## src/rtl/mem_pkg.sv

```systemverilog
// Shared widths and FSM state encoding for the data-memory arbiter.
package mem_pkg;

  localparam int ADDR_W_DEFAULT = 6;
  localparam int DATA_W_DEFAULT = 16;

  typedef logic [1:0] state_t;

  localparam state_t S_IDLE   = 2'd0;
  localparam state_t S_ACCESS = 2'd1;
  localparam state_t S_DONE   = 2'd2;

endpackage

```

## src/rtl/rr_pick2.sv

```systemverilog
// Two-way round-robin pick: on a tie the port not served last wins.
module rr_pick2 (
  input  logic req0,
  input  logic req1,
  input  logic last,
  output logic valid,
  output logic sel
);

  assign valid = req0 | req1;
  assign sel   = (req0 & req1) ? ~last : req1;

endmodule

```

## src/rtl/mem_arbiter.sv

```systemverilog
// Round-robin arbiter and IDLE/ACCESS/DONE sequencer in front of the
// 64x16 single-port data memory.
module mem_arbiter
  import mem_pkg::*;
#(
  parameter int ADDR_W = ADDR_W_DEFAULT,
  parameter int DATA_W = DATA_W_DEFAULT
) (
  input  logic              clk,
  input  logic              reset,
  input  logic              req0,
  input  logic              req1,
  input  logic              we0,
  input  logic              we1,
  input  logic [ADDR_W-1:0] addr0,
  input  logic [ADDR_W-1:0] addr1,
  input  logic [DATA_W-1:0] wdata0,
  input  logic [DATA_W-1:0] wdata1,
  output logic              ack0,
  output logic              ack1,
  output logic [DATA_W-1:0] rdata0,
  output logic [DATA_W-1:0] rdata1,
  output logic              busy,
  output logic              mem_write,
  output logic              mem_step,
  output logic [ADDR_W-1:0] mem_address,
  output logic [DATA_W-1:0] mem_din,
  input  logic [DATA_W-1:0] mem_dout
);

  state_t            r_state;
  state_t            w_next_state;
  logic              r_gnt;
  logic              r_last;
  logic [DATA_W-1:0] r_rdata0;
  logic [DATA_W-1:0] r_rdata1;
  logic              w_valid;
  logic              w_sel;

  rr_pick2 u_pick (
    .req0  (req0),
    .req1  (req1),
    .last  (r_last),
    .valid (w_valid),
    .sel   (w_sel)
  );

  // NOTE: sequential state uses non-blocking assignments only, so every
  // register samples the pre-edge values of its neighbours.
  always_ff @(posedge clk) begin
    if (reset) r_state <= S_IDLE;
    else       r_state <= w_next_state;
  end

  always_ff @(posedge clk) begin
    if (reset) begin
      r_gnt    <= 1'b0;
      r_last   <= 1'b1;
      r_rdata0 <= '0;
      r_rdata1 <= '0;
    end else begin
      case (r_state)
        S_IDLE:   if (w_valid) r_gnt <= w_sel;
        S_ACCESS: begin
          // Only the granted port's read register moves.
          if (r_gnt) r_rdata1 <= mem_dout;
          else       r_rdata0 <= mem_dout;
        end
        S_DONE:   r_last <= r_gnt;
        default:  ;
      endcase
    end
  end

  // NOTE: every output of this block gets a default first, so no path
  // through the case can leave a value held and infer a latch.
  always_comb begin
    w_next_state = S_IDLE;
    busy         = 1'b0;
    ack0         = 1'b0;
    ack1         = 1'b0;
    mem_step     = 1'b0;
    mem_write    = 1'b0;
    mem_address  = '0;
    mem_din      = '0;
    case (r_state)
      S_IDLE: w_next_state = w_valid ? S_ACCESS : S_IDLE;
      S_ACCESS: begin
        w_next_state = S_DONE;
        busy         = 1'b1;
        // Gating with reset guarantees no write lands on an aborted access.
        mem_step     = ~reset;
        mem_write    = (r_gnt ? we1 : we0) & ~reset;
        mem_address  = r_gnt ? addr1 : addr0;
        mem_din      = r_gnt ? wdata1 : wdata0;
      end
      S_DONE: begin
        w_next_state = S_IDLE;
        busy         = 1'b1;
        ack0         = ~r_gnt & ~reset;
        ack1         = r_gnt & ~reset;
      end
      default: w_next_state = S_IDLE;
    endcase
  end

  assign rdata0 = r_rdata0;
  assign rdata1 = r_rdata1;

endmodule

```

## config.mk

```make
export PLATFORM = asap7
export DESIGN_NAME = mem_arbiter
export DESIGN_NICKNAME = d
export VERILOG_FILES = /design/src/rtl/mem_pkg.sv /design/src/rtl/rr_pick2.sv /design/src/rtl/mem_arbiter.sv
export SDC_FILE = /design/constraint.sdc
export NUM_CORES = 1
export LEC_CHECK = 0
export ABC_AREA = 1
export BUFFER_PORTS_ARGS = -buffer_cell BUFx2_ASAP7_75t_R
export CAP_MARGIN = 10
export CORE_ASPECT_RATIO = 1.4
export CORE_MARGIN = 0.75
export CORE_UTILIZATION = 44
export CORNER = TC
export DETAILED_ROUTE_END_ITERATION = 12
export PLACE_DENSITY = 0.78
export SETUP_SLACK_MARGIN = 20.0
export SLEW_MARGIN = 5
export SYNTH_ARGS = -nofsm -noshare
export SYNTH_HDL_FRONTEND = slang
export SYNTH_HIERARCHICAL = 1
export SYNTH_MINIMUM_KEEP_SIZE = 0
export SYNTH_SLANG_ARGS = --single-unit
```

## constraint.sdc

```tcl
# times in ps, capacitances in fF
create_clock -name clk -period 195 [get_ports clk]
set_input_delay 29.25 -clock clk [delete_from_list [all_inputs] [get_ports clk]]
set_output_delay 29.25 -clock clk [all_outputs]
set_load 1 [all_outputs]
```

==> results of run 1 <==
==> flip-flops by register name, summed over array words and instances (netlist names) <==
register and flops:
r_gnt 1, r_last 1, r_state 2, rdata0 16, rdata1 16
==> per-stage QoR <==
stage	worst slack, ps	power [mW]	TNS [ps]	instances
4_1_cts	-66.7	0.572	-2514	528
6_report	-64.4	0.588	-2442	562
2_1_floorplan	-13.2	0.362	-459	284
3_5_place_dp	-3.69	0.424	-54.0	486
3_3_place_gp	-2.26	0.422	-26.4	486
5_1_grt	-74.4	0.607	-2933	562
==> Yosys cell counts <==
cell type   n  area [um^2]
BUFx2      11        0.802
BUFx4       1        0.102
NOR2x1      5        0.437
BUFx3       9        0.787
OR3x1       1       0.0875
AND2x2     45         3.94
AND3x1      1       0.0875
INVx2       3        0.175
NAND2x1     4        0.350
AOI21x1    35         4.08
OR2x2       2        0.175
NOR2x2      1        0.146
AO21x1      1       0.0875
DFFHQNx1   36         10.5
OA21x2     22         2.25
NAND3x1    33         5.29
OAI21x1    33         3.85
NAND2x2     1        0.146
BUFx6f      3        0.437
INVx1      37         1.62
==> cells by family (layout without fill, tap and decap cells) <==
family / after synthesis / in the layout
buffers and inverters: 64 / 264
flip-flops: 36 / 36
AND/OR/NAND/NOR: 93 / 93
AO/OA/AOI/OAI: 91 / 91
==> report_power, final <==
group	internal [mW]	switching, mW	total [mW]
clock network	0.0453	0.0719	0.117
registers	0.230	0.00455	0.235
logic	0.129	0.108	0.236
==> routing by layer <==
metal,vias to the layer above,track usage [%]
M1,1308,-
M2,1580,16.8
M3,197,19.6
M4,62,4.47
M5,0,4.07
M6,0,0
M7,-,0
==> critical path: stages (launching register included) <==
cell and delay (ps):
DFFHQNx2 75, INVx3 21, BUFx6f 23, AND2x2 20
OA21x2 21, BUFx3 17
==> repair_timing <==
item	CTS	global route
hold buffers	4	10
endpoints found under the setup margin	88	94
gates resized for setup	69	42
setup buffers	26	23
cloned	4	1
endpoints found under the hold margin	4	14
pin swaps	15	12
==> path summary, 6_finish.rpt <==
path / to / depth (start not counted) / startpoint
hold / removal: rdata1[10] / 3 / mem_dout[10]
hold reg to reg: rdata1[2] / 3 / rdata1[2]
setup / recovery: mem_din[9] / 5 / r_gnt
setup reg to reg: rdata0[5] / 7 / r_state[0]
==> area by class of cell <==
type	instances	area, um^2	area share, %
clock buffer	8	0.627	1.09
inverter	40	2.06	3.58
multi-input combinational	184	21.8	37.9
sequential	36	10.5	18.3
tap	78	2.27	3.96
timing repair buffer	216	20.2	35.1
==> results.json, run 1 <==
{
  "status": "finished with violations",
  "failed_checks": "setup timing",
  "drive_gt1_share_pct": 66.5,
  "crit_arrival_ps": 230,
  "synth.avg_cell_area_um2": 0.124,
  "drtIter0Drc": 36,
  "synth.net_count": 350,
  "clk_latency_ps": 52,
  "yosysSeqAreaShare_pct": 29.7,
  "rsz0062_at_grt": "true",
  "fillCellCount": 404,
  "grt_pass1_wl_um": 1310,
  "ctsRootBufferMaster": "BUFx2",
  "totalWireLength_um": 858,
  "finalSetupViolations": 60,
  "peakVddDrop_v": 0.00358,
  "most-common-layout-cells": "BUFx3, BUFx2, AND2x2, AOI21x1, DFFHQNx1",
  "finish.utilization_pct": 72.1,
  "row_count": 39,
  "dr.pass1.iters": 4,
  "clk_pin_slew_ps": 33,
  "fmax_mhz": 3850,
  "vias_per_cell": 5.60,
  "yosys_warnings": 33,
  "grt_max_degree": 29,
  "wl_m3_um": 457,
  "grt_overflow": 0,
  "ys_types": 20,
  "leakagePower_nw": 66.2,
  "power_density_nw_per_um2": 10200,
  "drc_errors": 0,
  "start_kind": "register",
  "h-tree-depth": 2,
  "required_ps": 166,
  "worstMarginPinSlew_ps": 94.9,
  "synth_compound_area_share_pct": 29.0,
  "hold_ws_ps": 2.43,
  "die_h_um": 12.1,
  "n_antenna_cell": 0,
  "postRouteAntennaNets": 0,
  "hpwl_um": 592,
  "synth_comb_area_leader": "simple AND/OR/NAND/NOR gates",
  "period_minus_slack_ps": 259,
  "synthAdderAreaFrac_pct": 0,
  "grt_usage_pct": 9.21,
  "vias": 3147,
  "final_common_cell": "BUFx3",
  "numCtsBuffers": 5,
  "clock_skew_ps": 3.98,
  "syn_inst": 284,
  "wl_m2_um": 263,
  "die_area_um2": 110,
  "top_layer": "M5",
  "stdcell_area_um2": 57.4,
  "cp-end-kind": "output pin",
  "synth-xor-area-share_pct": 0,
  "gp_congestion": 0.541,
  "wl_per_cell_um": 1.53,
  "drv_cap": 0,
  "syn_area_um2": 35.3,
  "synthSimpleGateAreaFrac_pct": 30.2,
  "portBuffers": 124,
  "synth-seq-cells": 36,
  "r2r_slack_ps": -30,
  "fp.coreArea_um2": 79.6,
  "hold_path_class": "in -> reg",
  "area_delta_synth_final_pct": 62.5,
  "slew_violations": 0,
  "worstSetupPathType": "reg -> out",
  "final_hold_viol_count": 0,
  "relSlewSlack_pct": 70.3,
  "cp_max_fo": 9,
  "period_share_pct": 133,
  "grt_pass1_vias": 3151,
  "wl_m4_um": 93,
  "place_area_um2": 47.7,
  "layout_setup_ws_ps": -64.4,
  "initial_core_util_pct": 44.4,
  "ios": 125,
  "fp.dieW_um": 9.07,
  "nets": 549,
  "clockBufferDepth": 2,
  "cts_tree": "built",
  "cts_sinks": 36
}
No activity file was read; power rests on OpenSTA's default activity.
==> inputs of run 2 (changes only) <==
- CORE_MARGIN: 0.75 -> 1
- GPL_TIMING_DRIVEN: unset -> 0
- TNS_END_PERCENT: unset -> 30
==> run 2 against run 1 <==
The run still ends with setup timing unresolved. Wire length rose by 3.0%. Clock power increased by 10%. Die area increased by 9.9%. Register-to-register slack improved by 4 ps. Global-route usage decreased by 0.062 points. Non-clock buffer count is 37 lower. Sequential share of layout area rose by 1.5 points. Design area shrank 7.8%. Worst hold slack worse by 0.94 ps.
==> results.json, run 2 (synthesized netlist as in run 1, its figures left out) <==
{
  "gp_congestion": 0.555,
  "intPower_uw": 391,
  "cp_num_buf_inv": 4,
  "clockBufferDepth": 2,
  "hold_ws_ps": 1.49,
  "r2r-end": "rdata1[8]",
  "clk_pin_slew_ps": 33,
  "dr.pass1.iters": 3,
  "relSlewSlack_pct": 78.3,
  "r2r_slack_ps": -26,
  "swShare_pct": 31.7,
  "wl_m4_um": 129,
  "vias_per_cell": 5.63,
  "r2r_cells": 7,
  "vias": 2947,
  "drv_cap": 0,
  "pwr-share-seq_pct": 41.1,
  "timing.rr.start": "r_gnt",
  "dp_cells": 484,
  "rsz0062_at_grt": "true",
  "leakagePower_nw": 57.1,
  "worstMarginPinSlew_ps": 69.5,
  "clkPwrFrac_pct": 22.5,
  "finish.utilization_pct": 68.7,
  "post-place-ws_ps": -45.1,
  "slowest_delay_ps": 69,
  "drive_gt1_share_pct": 66.2,
  "grt_max_degree": 12,
  "layout_setup_ws_ps": -74.6,
  "postRouteAntennaNets": 0,
  "die_area_um2": 121,
  "grt_pass1_vias": 2982,
  "startpoint": "r_gnt",
  "ios": 125,
  "cp_cell_sequence": "INVx2 > BUFx6f > BUFx12f > AND2x2 > OA21x2 > BUFx3",
  "most-common-layout-cells": "BUFx2, BUFx3, AND2x2, DFFHQNx1",
  "nets": 512,
  "fp.coreArea_um2": 77.0,
  "clock_skew_ps": 3.57,
  "p_switching_uw": 182,
  "crit_arrival_ps": 240,
  "clk_latency_ps": 53,
  "h-tree-depth": 2,
  "critical-path-top-delay-family": "buffers and inverters",
  "endpoint": "mem_din[7]",
  "portBuffers": 124,
  "hpwl_um": 696,
  "seqCellArea_um2": 10.5,
  "wl_per_cell_um": 1.69,
  "failed_checks": "setup timing",
  "grt_usage_pct": 9.15,
  "fillCellCount": 419,
  "final_common_cell": "BUFx2",
  "initial_core_util_pct": 45.9,
  "fmax_mhz": 3710,
  "pwr-share-comb_pct": 36.4,
  "status": "finished with violations",
  "required_ps": 166,
  "worstSetupPathType": "reg -> out",
  "totalWireLength_um": 884,
  "die_h_um": 12.6,
  "area_delta_synth_final_pct": 49.8,
  "ctsRootBufferMaster": "BUFx2",
  "drc_errors": 0,
  "p_total_uw": 573,
  "multiInputGateArea_um2": 21.4,
  "drtIter0Drc": 22,
  "finalSetupViolations": 58,
  "grt_pass1_wl_um": 1400,
  "cts_sinks": 36,
  "slew_violations": 0,
  "cp_max_fo": 10,
  "final_hold_viol_count": 0,
  "fp.dieW_um": 9.57,
  "wl_m3_um": 432,
  "cpMaxStageDelayCell": "DFFHQNx1",
  "stdcell_area_um2": 52.9,
  "grt_overflow": 0,
  "numCtsBuffers": 5,
  "start_kind": "register",
  "row_count": 38,
  "n_antenna_cell": 0,
  "hp-start": "mem_dout[9]",
  "peakVddDrop_v": 0.00357,
  "period_share_pct": 138,
  "stdcell_count": 523,
  "hold_path_class": "in -> reg",
  "worstSetupPathDepth": 6,
  "wl_m2_um": 274,
  "period_minus_slack_ps": 270,
  "power_density_nw_per_um2": 10800,
  "cts_tree": "built",
  "fin_setup_tns_ps": -2589,
  "cp-end-kind": "output pin",
  "place_area_um2": 46.6
}
[run 2: changes by cell type in the layout (fill, tap and decap cells not counted), sizes merged]
cell / change
BUF: -38
INV: +1
[run 2: how the worst min path moves through the flow]
stage | to | slack, ps | cells past startpoint
final | rdata1[9] | 1 | 3
after detailed placement | rdata0[6] | 63 | 3
after global placement | rdata0[0] | 63 | 3
after CTS | rdata0[0] | 0.009 | 3
after global routing | rdata1[9] | -0.06 | 3
after floorplan | rdata1[2] | 41 | 2
[run 2: layout make-up]
cell class,instances,area share [%]
Buffer,24,5.95
Clock buffer,7,1.21
Clock inverter,1,0.138
Inverter,40,4.27
Multi-Input combinational cell,184,40.4
Sequential cell,36,19.8
Tap cell,76,4.19
Timing Repair Buffer,155,24.0
[run 2: worst reg2reg max path, delay by kind of cell, from the launching register on]
family,cells,stage delay [ps]
and+or+nand+nor,1,16
AOI/OAI and AO/OA,1,14
buffers and inverters,5,109
DFF,1,69
[run 2: timing repair]
item	CTS	global route
setup endpoints to repair	93	95
gates resized for setup	87	45
setup buffers	15	2
hold buffers	10	4
pin swaps	5	6
hold endpoints to repair	16	6
[run 2: layer usage]
metal | track usage, % | up-vias | part of all wire (%)
M1 | - | 1237 | -
M2 | 15.7 | 1474 | 31
M3 | 18.7 | 185 | 49
M4 | 6.67 | 51 | 15
M5 | 3.90 | 0 | 5.4
M6 | 0 | 0 | 0
M7 | 0 | - | 0
[run 2: power groups by stage]
stage	sequential (mW)	combinational (mW)	clock [mW]
after global placement	0.244	0.171	0
after detailed placement	0.244	0.173	0
after floorplan	0.244	0.115	0
after global routing	0.236	0.218	0.136
after CTS	0.234	0.200	0.130
final	0.236	0.209	0.129
